$ cat config.mk
export PLATFORM = ihp-sg13g2
export DESIGN_NAME = sm4_sbox_arbiter
export DESIGN_NICKNAME = d
export VERILOG_FILES = /design/src/rtl/sm4_sbox_arbiter.sv
export SDC_FILE = /design/constraint.sdc
export NUM_CORES = 1
export LEC_CHECK = 0
export BUFFER_PORTS_ARGS = -buffer_cell sg13g2_buf_2
export CAP_MARGIN = 20
export CORE_MARGIN = 20
export CORE_UTILIZATION = 30
export CTS_CLUSTER_SIZE = 8
export DETAILED_ROUTE_END_ITERATION = 12
export PLACE_DENSITY = 0.57
export SETUP_SLACK_MARGIN = 0.4
export SLEW_MARGIN = 20
export SYNTH_ARGS = -nofsm -noshare
export SYNTH_HDL_FRONTEND = slang
export SYNTH_SLANG_ARGS = --single-unit
$ cat constraint.sdc
create_clock -name clk -period 2.8 [get_ports clk]
set_input_delay 0 -clock clk [delete_from_list [all_inputs] [get_ports clk]]
set_output_delay 0 -clock clk [all_outputs]
set_load 0.01 [all_outputs]
$ cat src/rtl/sm4_sbox_arbiter.sv
// sm4_sbox_arbiter: round-robin sharing of one 32-bit masked SM4 S-box layer between two
// requesters (port 0 = round function, port 1 = key expansion). One operation at a time.
// The data and mask shares travel in separate registers and are never combined here.
//
// Ports:
//   clk, rst                       clock, asynchronous active-high reset
//   reqN_valid/ready, reqN_x/m     operand pair handshake per requester (ready is combinational)
//   rspN_valid/ready, rsp_x/m      result handshake per requester, shared result bus
//   sb_start, sb_x/m               one-cycle start pulse and held operands to the S-box layer
//   sb_finish, sb_x_out/m_out      S-box completion (level or pulse) and results
//   busy, err                      not-idle indication, sticky watchdog timeout
module sm4_sbox_arbiter #(
  parameter int unsigned TIMEOUT = 16
) (
  input  logic        clk,
  input  logic        rst,
  input  logic        req0_valid,
  output logic        req0_ready,
  input  logic [31:0] req0_x,
  input  logic [31:0] req0_m,
  input  logic        req1_valid,
  output logic        req1_ready,
  input  logic [31:0] req1_x,
  input  logic [31:0] req1_m,
  output logic        rsp0_valid,
  input  logic        rsp0_ready,
  output logic        rsp1_valid,
  input  logic        rsp1_ready,
  output logic [31:0] rsp_x,
  output logic [31:0] rsp_m,
  output logic        sb_start,
  output logic [31:0] sb_x,
  output logic [31:0] sb_m,
  input  logic        sb_finish,
  input  logic [31:0] sb_x_out,
  input  logic [31:0] sb_m_out,
  output logic        busy,
  output logic        err
);

  localparam int unsigned CntW = $clog2(TIMEOUT + 1);

  typedef enum logic [2:0] {StIdle, StIssue, StWait, StResp, StErr} state_e;

  state_e            state_q, state_d;
  logic              last_grant_q, last_grant_d;
  logic              owner_q, owner_d;
  logic [31:0]       op_x_q, op_x_d, op_m_q, op_m_d;
  logic [31:0]       res_x_q, res_x_d, res_m_q, res_m_d;
  logic [CntW-1:0]   cnt_q, cnt_d;
  logic              gnt0, gnt1, rsp_take;

  // Tie goes to the requester not served last.
  assign gnt0 = req0_valid & (~req1_valid | last_grant_q);
  assign gnt1 = req1_valid & (~req0_valid | ~last_grant_q);

  assign req0_ready = (state_q == StIdle) & gnt0;
  assign req1_ready = (state_q == StIdle) & gnt1;

  assign rsp_take = owner_q ? rsp1_ready : rsp0_ready;

  always_comb begin
    state_d      = state_q;
    last_grant_d = last_grant_q;
    owner_d      = owner_q;
    op_x_d       = op_x_q;
    op_m_d       = op_m_q;
    res_x_d      = res_x_q;
    res_m_d      = res_m_q;
    cnt_d        = cnt_q;
    unique case (state_q)
      StIdle: begin
        if (gnt0 | gnt1) begin
          op_x_d       = gnt1 ? req1_x : req0_x;
          op_m_d       = gnt1 ? req1_m : req0_m;
          owner_d      = gnt1;
          last_grant_d = gnt1;
          state_d      = StIssue;
        end
      end
      StIssue: begin
        cnt_d   = '0;
        state_d = StWait;
      end
      StWait: begin
        // Only a finish sampled here counts, so a level left over from the previous
        // operation (seen during ISSUE) cannot complete this one early.
        if (sb_finish) begin
          res_x_d = sb_x_out;
          res_m_d = sb_m_out;
          state_d = StResp;
        end else if (cnt_q == CntW'(TIMEOUT)) begin
          state_d = StErr;
        end else if (cnt_q != '1) begin
          cnt_d = cnt_q + 1'b1;
        end
      end
      StResp: begin
        if (rsp_take) begin
          op_x_d  = '0;
          op_m_d  = '0;
          res_x_d = '0;
          res_m_d = '0;
          state_d = StIdle;
        end
      end
      StErr: begin
        state_d = StErr;
      end
      default: begin
        state_d = StIdle;
      end
    endcase
  end

  always_ff @(posedge clk or posedge rst) begin
    if (rst) begin
      state_q      <= StIdle;
      last_grant_q <= 1'b1;
      owner_q      <= 1'b0;
      op_x_q       <= '0;
      op_m_q       <= '0;
      res_x_q      <= '0;
      res_m_q      <= '0;
      cnt_q        <= '0;
    end else begin
      state_q      <= state_d;
      last_grant_q <= last_grant_d;
      owner_q      <= owner_d;
      op_x_q       <= op_x_d;
      op_m_q       <= op_m_d;
      res_x_q      <= res_x_d;
      res_m_q      <= res_m_d;
      cnt_q        <= cnt_d;
    end
  end

  // Remaining outputs are decodes of registered state only.
  assign sb_start   = (state_q == StIssue);
  assign sb_x       = op_x_q;
  assign sb_m       = op_m_q;
  assign rsp0_valid = (state_q == StResp) & ~owner_q;
  assign rsp1_valid = (state_q == StResp) & owner_q;
  assign rsp_x      = res_x_q;
  assign rsp_m      = res_m_q;
  assign busy       = (state_q != StIdle);
  assign err        = (state_q == StErr);

endmodule

======== Word level (Yosys, flattened, before mapping) ========
Index checks and enable logic that the tools add are counted.
word-level totals
  flip-flop bits (word level) ............. 138
  latch bits .............................. 0
  memory bits (writable) .................. 0
  bits in read-only memories .............. 0
  input port bits ......................... 199
  output and inout port bits .............. 135
  word-level logic and storage cells ...... 66
  memories kept ........................... 0
operators by class
  add/subtract/negate cells ............... 1
  multipliers ............................. 0
  divide/modulo/power cells ............... 0
  magnitude comparators ................... 0
  eq/ne operators ......................... 13
  shift-type cells ........................ 0
  muxes and demuxes ....................... 21
  bitwise logic cells ..................... 13
  reduce and logical (&&, ||, !) cells .... 10
operators with widths
  operator                                                                  number
  32-bit one-hot mux with 2 select lines                                    4
  32-bit two-way mux                                                        7
  5-bit two-way mux                                                         3
  3-bit one-hot mux with 5 select lines                                     1
  3-bit two-way mux                                                         4
  2-bit inequality test (second input constant)                             5
  5-bit one-hot mux with 2 select lines                                     1
  3-bit AND reduction                                                       3
  1-bit bitwise AND                                                         6
  3-bit by 2-bit equality test with 1-bit output (second input constant)    2
  2-bit nonzero test                                                        3
  5-bit by 1-bit adder with 5-bit output (second input constant)            1
  5-bit equality test (second input constant)                               1
  5-bit inequality test (second input constant)                             1
  1-bit inverter                                                            4
  4-bit AND reduction                                                       1
  3-bit by 1-bit equality test with 1-bit output (second input constant)    1
  3-bit equality test (second input constant)                               1
  3-bit zero test                                                           1
  3-bit inequality test (second input constant)                             1
  1-bit bitwise OR                                                          3
  3-bit nonzero test                                                        1
  2-bit by 1-bit inequality test with 1-bit output (second input constant)  1
  2-bit AND reduction                                                       1
  1-bit two-way mux                                                         1

======== Logic depth before layout (Yosys ltp) ========
Gate-level depths: netlist (run 1).
  depth in word-level cells ............... 6
  depth in mapped cells ................... 8
  depth with buffers taken out ............ 4

======== Worst setup path before layout (run 1) ========
No wires, ideal clock.
  kind .................................... register to register
  start ................................... reg state_q[2]
  end ..................................... reg res_m_q[0], in the netlist rsp_m[0]
  setup time .............................. 122 ps
  data arrival time ....................... 961 ps
  data required time ...................... 2678 ps
  setup slack ............................. 1717 ps
  stages on the path, launching flop included .. 9
  path buffers ............................ 4
  clock period less this slack ............ 1083 ps
  cell sequence ........................... dfrbpq_1 -> buf_8 -> nand3b_1 -> buf_2 -> nor2_2 -> nand3b_1 -> buf_8 -> buf_16 -> mux2_1
on the way
  word-level cells in the longest chain between the ends .. 3
  elaborated cells on any way between the ends .. 7
  classes of those cells .................. eq/ne: 4; mux: 1; reduce/logical: 2
ends and longest elaborated chain
  what                                                                                 line  text
  from (decl)                                                                          45    state_e state_q, state_d;
  from (signal assigned)                                                               118   state_q <= StIdle;
  from (signal assigned)                                                               127   state_q <= state_d;
  3-bit by 2-bit equality test with 1-bit output                                       71    unique case (state_q)
  2-bit inequality test (no source line) / 2-bit nonzero test (equally long branches)  n/a
  3-bit AND reduction (no source line)                                                 n/a
  to (signal assigned)                                                                 133   res_m_q <= res_m_d;
  to (decl)                                                                            49    logic [31:0] res_x_q, res_x_d, res_m_q, res_m_d;
Several ways; a longest one is shown, not always the timed one.
A chain may end at the register's enable or synchronous reset.

======== Final worst setup path (run 1) ========
  start ................................... reg owner_q
  end ..................................... reg res_m_q[5], in the netlist rsp_m[5]
on the way
  word-level cells in the longest chain between the ends .. 3
ends and longest elaborated chain
  what                                    line  text
  from (decl)                             47    logic owner_q, owner_d;
  from (signal assigned)                  129   owner_q <= owner_d;
  1-bit two-way mux                       60    assign rsp_take = owner_q ? rsp1_ready : rsp0_ready;
  2-bit inequality test (no source line)  n/a
  3-bit AND reduction (no source line)    n/a
No other way between the ends.

==> out/metrics.csv, run 1 <==
metric,value,unit
outcome,"complete, but fails checks",
violations,fanout limit,
cts_inserted_buffers,49,
whs,71.84,ps
drv_fanout,1,
synthCells,656,
startpoint_type,flop,
intPower,8.003,mW
grt_max_degree,17,
hpwl,30370,um
gr-max-usage-layer,Metal2,
dpl_cell_area,15850,sq um
drtIter0Drc,327,
die-height,248.0,um
ys_top_cells_by_area,"dfrbpq_1, mux2_1, a21oi_1",
combPwrFrac,37.1,%
syn-num-nets,855,
synth_top_area_cell,dfrbpq_1,
grt_pass1_wl,57450,um
power.density,518.4,nW/um^2
yosysMostFrequentCell,dfrbpq_1,
clockPowerShare,22.7,%
synth_cell_types,28,
power_leakage,1561,nW
synth_top_cells_by_count,"dfrbpq_1, mux2_1, a21oi_1",
first_pass_iters,4,
grtUsagemetal2,23.82,%
synthFlopType,dfrbpq_1,
max-slew-margin-rel,83.23,%
grt-ovfl-total,0,
cts_tree,built,
die_w,248.0,um
power_frac_seq,40.2,%
syn_area_per_cell,19.79,sq um
timing.final.crit_share,71.38,%
final_antenna_net_count,0,
area_growth_syn_to_layout,59.02,%
vias_per_cell,5.605,
root_buffer,buf_8,
io_pins,334,
criticalPathCategory,reg -> reg,
reg2regPathDepth,8,
slew_viol_final,0,
grt_use_metal3,10.35,%
setup_ws,801.4,ps
gr-usage-metal4,0.5112,%
yosysTopAreaCellShare,52.08,%
setup_viol_count_final,0,
critPathRequiredTime,3050,ps
fin_tns_setup,0,ps
antenna_found_initial,0,
port_buffers,333,
switchingPower,2.699,mW
max_slew.worst_pin.slew,420.5,ps
preCtsSetupSlack,1050,ps
hold_path.class,in -> async,
synth.cell_area,12980,sq um
cts_sinks,138,
skew,7.884,ps
nWellTaps,0,
synth_seq_cells,138,
place_congestion,0.5450,
r2r_setup_slack,800,ps
cts.clk_slew.worst_paths,30,ps
rsz0062_at_grt,no,
synth_seq_area_share,52.08,%
path_max_fanout,8,
vias,7214,
layout.nets,1478,
cp.arrival,2240,ps
wirelength,39370,um
grt_usage,8.271,%
die-area,61510,sq um
grt_pass1_vias,7478,
clk_latency,370,ps
min_period,1999,ps
cap_viol_max_count,0,
remaining_drc_errors,0,
start_util,30.60,%
p_sw_share,25.21,%
end_kind,flop,
rows,54,
final_area,20640,sq um
diodes,0,
h-tree-depth,5,
ys_warn_count,1,
vdd_drop_max,6255,uV
core_area,42420,sq um
post_drt_wl_per_cell,30.59,um
hold_violations,0,
max_freq,500.4,MHz
cts_resized,0,
clk_path_buf_depth,3,
drive_above_1_share,30.30,%
[worst paths after layout]
kind,endpoint,from
max in group asynchronous,sb_m[28],rst
max,rsp_m[5],owner_q
min reg2reg,rsp_m[1],rsp_m[1]
min,sb_x[10],rst
min in group clk,rsp_x[2],sb_x_out[2]
max reg2reg,rsp_m[5],owner_q
[what timing repair did]
action | CTS | global route
setup buffers | 0 | 0
endpoints found under the hold margin | 138 | 0
hold buffers | 198 | 0
[layer usage]
metal,part of all wire [%],vias up,routed length (um)
Metal5,0,-,0
Metal4,4.2,0,1641
Metal2,61,3327,23980
Metal1,-,3671,-
Metal3,35,216,13750
[cell usage in the layout (no fill, tap or decap)]
| cell | n |
|---|---|
| a221oi_1 | 1 |
| nor2_2 | 1 |
| buf_8 | 33 |
| nor4_1 | 1 |
| dlygate4sd3_1 | 198 |
| dfrbpq_1 | 138 |
| a21oi_1 | 70 |
| o21ai_1 | 68 |
| nand3_1 | 68 |
| nor2b_2 | 1 |
| nor3_1 | 5 |
| and3_1 | 2 |
| mux2_1 | 129 |
| xor2_1 | 1 |
| nand2_1 | 8 |
| nor2_1 | 4 |
| nand4_1 | 2 |
| nand2b_1 | 2 |
| a22oi_1 | 1 |
| buf_1 | 102 |
| buf_16 | 16 |
| nor3_2 | 2 |
| inv_2 | 1 |
| a21o_1 | 3 |
| nor2b_1 | 2 |
| inv_1 | 20 |
| and2_1 | 67 |
| buf_2 | 336 |
| nand3b_1 | 5 |
[power groups by stage]
stage          clock network [mW]  logic, mW  registers [mW]
2_1_floorplan                   0       2.46            4.42
3_3_place_gp                    0       3.48            4.32
3_5_place_dp                    0       3.49            4.32
4_1_cts                      2.47       3.99            4.31
5_1_grt                      2.56       4.29            4.39
6_report                     2.43       3.97            4.30
[critical path: stages (launching register included)]
cell,delay [ps]
dfrbpq_1,190
mux2_1,140
dlygate4sd3_1,380
nor2_2,60
nand3b_1,380
buf_2,240
buf_1,150
buf_1,180
mux2_1,160
[final cells by class]
class	instances	area, sq um
clock buffer	49	1504
clock inverter	10	54.43
fill	2386	21780
inverter	11	61.69
multi-input combinational	443	5242
sequential	138	6760
timing repair buffer	636	7022
[state kept, by name, indices dropped and copies added, names as in the netlist]
name and cells:
sb_x 32, rsp_x 32, last_grant_q 1, owner_q 1
cnt_q 5, rsp_m 32, sb_m 32, state_q 3
[cells by family (layout without fill, tap and decap cells)]
| logic type | count (synthesis) | count (layout) | share of synthesized area, % |
|---|---|---|---|
| buffers and inverters | 75 | 706 | 7.547 |
| multiplexers | 129 | 129 | 18.03 |
| XOR/XNOR | 1 | 1 | 0.1118 |
| AO/OA/AOI/OAI | 143 | 143 | 10.13 |
| AND/OR/NAND/NOR | 170 | 170 | 12.10 |
| flip-flops | 138 | 138 | 52.08 |
[per-stage QoR]
stage / cells / total power [mW] / utilization, %
CTS: 1287 / 10.77 / 48.66
detailed placement: 1030 / 7.816 / 37.37
global placement: 1030 / 7.801 / 37.37
global route: 1287 / 11.24 / 48.66
floorplan: 656 / 6.882 / -
finish: 1287 / 10.70 / 48.66
(Power assumes the default switching activity.)
==> run 2: changes to the inputs <==
==> constraint.sdc (replaced) <==
create_clock -name clk -period 2.05 [get_ports clk]
set_input_delay 0 -clock clk [delete_from_list [all_inputs] [get_ports clk]]
set_output_delay 0 -clock clk [all_outputs]
set_load 0.01 [all_outputs]
==> run 2 against run 1 <==
- the flow still finishes with violations (fanout limit)
- critical path depth shrank 3
- flip-flop and latch count did not move
- core utilization is 0.38 points higher
- final cell count rose by 0.78%
- hold slack worse by 48 ps
- sequential share of layout area fell by 0.26 points
- first-iteration DRC count is 35% higher
- count of clock-buffer cells in the layout is the same
- clock power increased by 37%
- non-clock buffer count increased by 10
- final area rose by 0.79%
- total power up 34%
==> out/metrics.csv, run 2 (synthesis results as in run 1) <==
metric,value,unit,change
whs,23.96,ps,-47.89 ps
nWellTaps,0,,unchanged
fin_tns_setup,0,ps,unchanged
critPathSlowestCell,nor2b_1,,
start_util,30.60,%,unchanged
power_frac_seq,41.0,%,+0.8 points
finalPower,14.35,mW,+34%
power_leakage,1558,nW,-0.22%
criticalPathCategory,reg -> out,,
violations,fanout limit,,
root_buffer,buf_8,,
combPwrFrac,35.7,%,-1.4 points
diodes,0,,unchanged
final_antenna_net_count,0,,unchanged
switchingPower,3.721,mW,+38%
remaining_drc_errors,0,,unchanged
max_stage_delay,470,ps,+90 ps
layout_common_cells,"buf_2, dlygate4sd3_1, dfrbpq_1",,
die-height,248.0,um,unchanged
drv_fanout,1,,unchanged
timing.final.crit_share,73.72,%,
h-tree-depth,5,,unchanged
io_pins,334,,unchanged
grt_pass1_wl,60260,um,+4.9%
grt_pass1_vias,7636,,+2.1%
final_common_cell,buf_2,,
critPathRequiredTime,2050,ps,-1000 ps
first_pass_iters,4,,unchanged
grt-ovfl-total,0,,unchanged
slew_viol_final,0,,unchanged
outcome,"complete, but fails checks",,
hold_violations,0,,unchanged
cap_viol_max_count,0,,unchanged
place_congestion,0.5522,,+1.3%
wirelength,41720,um,+6.0%
fill_cells,2358,,-1.2%
path_max_fanout,8,,unchanged
core_area,42420,sq um,unchanged
hold_path.class,in -> reg,,
clk_latency,370,ps,about the same
cts_sinks,138,,unchanged
die_w,248.0,um,unchanged
layout.nets,1488,,+0.68%
max-slew-margin-rel,75.48,%,-7.7 points
hpwl,30650,um,+0.92%
path_cells,nor2b_1 -> buf_8 -> buf_1 -> nor3_2 -> buf_2,,
post_drt_wl_per_cell,32.16,um,+5.2%
min_period,1511,ps,
antenna_found_initial,0,,unchanged
grt_usage,8.796,%,+0.52 points
grt_max_degree,17,,unchanged
port_buffers,333,,unchanged
max_freq,661.7,MHz,
cp.arrival,1510,ps,-730 ps
cts.clk_slew.worst_paths,20,ps,about the same
skew,17.64,ps,+9.753 ps
clockPowerShare,23.3,%,+0.6 points
vdd_drop_max,10640,uV,+70%
setup_viol_count_final,0,,unchanged
power.density,689.7,nW/um^2,+33%
drtIter0Drc,441,,+35%
clk_path_buf_depth,3,,unchanged
intPower,10.63,mW,+33%
vias_per_cell,5.786,,+3.2%
cts_setup_buffers,0,,unchanged
area_growth_syn_to_layout,60.28,%,
max_slew.worst_pin.slew,614.8,ps,+194.3 ps
end_kind,output port,,
p_sw_share,25.93,%,+0.71 points
rsz0062_at_grt,no,,
vias,7505,,+4.0%
rows,54,,unchanged
cts_tree,built,,
startpoint_type,flop,,
drive_above_1_share,31.38,%,+1.1 points
die-area,61510,sq um,unchanged
cts_inserted_buffers,49,,unchanged
-- run 2: worst max-delay path, delay by kind of cell, from the launching register on --
family,cells,cell delay [ps]
and+or+nand+nor,2,530
buffers and inverters,3,430
DFF,1,190
-- run 2: repair_timing --
item	CTS	global route
resized for setup	0	1
hold buffers	198	0
endpoints found under the setup margin	0	1
hold endpoints to repair	139	0
-- run 2: power by group through the flow --
stage / Sequential (mW) / Clock [mW] / Combinational, mW
final: 5.88 / 3.34 / 5.13
after global routing: 5.98 / 3.54 / 5.55
after CTS: 5.89 / 3.39 / 5.16
after detailed placement: 5.90 / 0 / 4.92
after global placement: 5.90 / 0 / 4.87
after floorplan: 6.04 / 0 / 3.36
-- run 2: layout make-up --
type	instances	area, sq um	area share [%]
clock inverter	10	54.43	0.2616
inverter	11	61.69	0.2965
clock buffer	49	1504	7.229
sequential	138	6760	32.49
multi-input combinational	443	5249	25.23
timing repair buffer	646	7178	34.50
-- run 2: metrics by stage --
step | setup WS (ps) | utilization, % | instances | instance area, sq um
final | 538.7 | 49.05 | 1297 | 20810
after global routing | 406.1 | 49.05 | 1297 | 20810
after CTS | 508.6 | 49.03 | 1297 | 20800
after detailed placement | 493.9 | 37.73 | 1040 | 16010
after global placement | 578.6 | 37.73 | 1040 | 16010
after floorplan | 638.0 | - | 656 | 12980
-- run 2: final timing paths --
check / from / end / slack [ps] / depth (start not counted)
worst max-delay path: last_grant_q / req1_ready / 540 / 5
worst min-delay path: rsp1_ready / state_q[1] / 20 / 5
worst max register to register: state_q[2] / rsp_m[21] / 590 / 7
worst min register to register: rsp_m[25] / rsp_m[25] / 310 / 1
max in group asynchronous: rst / rsp_m[30] / 990 / 6
min in group asynchronous: rst / cnt_q[4] / 330 / 3
-- run 2: per-layer routing --
layer	part of all wire, %	wire length [um]	vias up	track usage (%)
Metal1	-	-	3700	-
Metal2	58	24300	3479	24.54
Metal3	34	14310	318	10.78
Metal4	7.4	3096	8	1.633
Metal5	0.036	15	-	0
==> run 3: changes to the inputs <==
--- a/config.mk
+++ b/config.mk
@@ -11,7 +11,7 @@
 export CORE_UTILIZATION = 30
 export CTS_CLUSTER_SIZE = 8
 export DETAILED_ROUTE_END_ITERATION = 12
-export PLACE_DENSITY = 0.57
+export PLACE_DENSITY = 0.59
 export SETUP_SLACK_MARGIN = 0.4
 export SLEW_MARGIN = 20
 export SYNTH_ARGS = -nofsm -noshare
==> constraint.sdc (replaced) <==
create_clock -name clk -period 1.3 [get_ports clk]
set_input_delay 0 -clock clk [delete_from_list [all_inputs] [get_ports clk]]
set_output_delay 0 -clock clk [all_outputs]
set_load 0.01 [all_outputs]
==> run 3 against run 2 <==
- the flow finishes with violations (hold timing, fanout limit)
- sequential share of layout area decreased by 2.6 points
- combinational power is 110% higher
- final cell count increased by 5.5%
- critical path depth rose by 6
- die area unchanged
- routed wire length grew 3.6%
- first-iteration DRC count is 10% lower
- register-to-register slack worse by 520 ps
- clock skew shrank 12 ps
- largest cell class unchanged
==> out/metrics.csv, run 3 (synthesis results as in run 1) <==
metric,value,unit,change
die_w,248.0,um,unchanged
io_pins,334,,unchanged
core_area,42420,sq um,unchanged
max_freq,815.3,MHz,
preCtsSetupSlack,31.27,ps,-462.6 ps
cts_sinks,138,,unchanged
criticalPathCategory,reg -> reg,,
holdPathStages,4,,-1
grt_max_degree,17,,unchanged
first_pass_iters,5,,+1
cts_tree,built,,
cts.clk_slew.worst_paths,30,ps,about the same
critPathRequiredTime,1520,ps,-530 ps
rows,54,,unchanged
grt_pass1_vias,8102,,+6.1%
drive_above_1_share,37.06,%,+5.7 points
path_max_fanout,3,,-5
finish.utilization,53.43,%,+4.4 points
reg2regPathDepth,11,,+4
clk_path_buf_depth,3,,unchanged
antenna_found_initial,0,,unchanged
layout.nets,1559,,+4.8%
max_slew.worst_pin.slew,238.0,ps,-376.8 ps
vias,7778,,+3.6%
violations,"hold timing, fanout limit",,
final_antenna_net_count,0,,unchanged
grt_pass1_wl,62810,um,+4.2%
dr_wl_metal3,16550,um,+16%
setup_viol_count_final,0,,unchanged
place_congestion,0.5817,,+5.3%
h-tree-depth,5,,unchanged
port_buffers,333,,unchanged
hold_violations,1,,+1
grt_usage,9.069,%,+0.27 points
hold_path.class,in -> reg,,
end_kind,flop,,
wl_metal2,24260,um,-0.16%
min_period,1227,ps,
power.density,1127,nW/um^2,+63%
vias_per_cell,5.686,,-1.7%
hpwl,30390,um,-0.85%
max-slew-margin-rel,90.51,%,+15 points
cts_inserted_buffers,49,,unchanged
nWellTaps,0,,unchanged
setup_ws,73.43,ps,-465.2 ps
post_drt_wl_per_cell,31.59,um,-1.8%
cp.arrival,1450,ps,-60 ps
outcome,"complete, but fails checks",,
remaining_drc_errors,0,,unchanged
fin_tns_setup,0,ps,unchanged
power_leakage,1493,nW,-4.2%
startpoint_type,flop,,
wirelength,43210,um,+3.6%
clk_latency,370,ps,about the same
start_util,30.60,%,unchanged
skew,5.472,ps,-12.16 ps
fill_cells,2222,,-5.8%
wl_metal4,2395,um,-23%
drv_fanout,1,,unchanged
area_growth_syn_to_layout,74.59,%,
final_common_cell,buf_2,,
grt-ovfl-total,0,,unchanged
drtIter0Drc,397,,-10%
rsz0062_at_grt,yes,,
cap_viol_max_count,0,,unchanged
vdd_drop_max,15040,uV,+41%
root_buffer,buf_8,,
whs,-3.630,ps,-27.58 ps
layout_common_cells,"buf_2, dlygate4sd3_1, dfrbpq_1",,
die-area,61510,sq um,unchanged
die-height,248.0,um,unchanged
timing.final.crit_share,94.35,%,
diodes,0,,unchanged
slew_viol_final,0,,unchanged
-- run 3: cell count changes in the layout (fill, tap and decap cells not counted), sizes merged --
cell	before	now
buf	497	571
dlygate4sd3	198	195
-- run 3: worst max-delay path, cell delays in order, from the launching register on --
cell and delay (ps):
dfrbpq_2 190, nand3b_1 140, nor2_2 110, buf_2 100
buf_1 60, buf_1 60, buf_2 80, buf_1 70
buf_1 70, buf_2 80, nor2_2 30, a22oi_1 90
-- run 3: layout make-up --
| cell class | instances | area (sq um) | share of cell area (%) |
|---|---|---|---|
| clock buffers | 49 | 1504 | 6.636 |
| clock inverters | 10 | 54.43 | 0.2402 |
| inverters | 11 | 76.20 | 0.3362 |
| multi-input cells | 443 | 5325 | 23.50 |
| flip-flops and latches | 138 | 6768 | 29.86 |
| repair buffers | 717 | 8938 | 39.43 |
-- run 3: per-layer routing --
layer | track usage, % | vias up | part of all wire (%)
Metal1 | - | 3838 | -
Metal4 | 0.8378 | 4 | 5.5
Metal5 | 0 | - | 0.019
Metal3 | 12.52 | 302 | 38
Metal2 | 24.35 | 3634 | 56
-- run 3: through the flow --
step | area (sq um) | total power, mW | instances
finish | 22670 | 25.54 | 1368
global route | 22670 | 26.73 | 1368
CTS | 22100 | 24.66 | 1355
detailed placement | 16420 | 17.50 | 1062
global placement | 16420 | 17.40 | 1062
floorplan | 13120 | 15.10 | 656
-- run 3: what timing repair did --
action / CTS / global route
gates resized for setup: 95 / 51
pin swaps: 27 / 6
hold endpoints to repair: 144 / 0
hold buffers: 195 / 0
endpoints found under the setup margin: 144 / 144
setup buffers: 39 / 13
-- run 3: power breakdown --
group	internal [mW]	switching, mW	total (mW)
sequential	8.61	0.693	9.30
clock	3.67	1.58	5.25
combinational	6.85	4.14	11.0
-- run 3: final timing paths --
kind                            start         end  slack [ps]
setup / recovery           state_q[2]  state_q[1]          70
hold / removal             req1_x[26]    sb_x[26]          -4
hold reg to reg              rsp_x[2]    rsp_x[2]         310
max in group asynchronous         rst     owner_q         570
min in group asynchronous         rst   rsp_m[22]         270
setup reg to reg           state_q[2]  state_q[1]          70
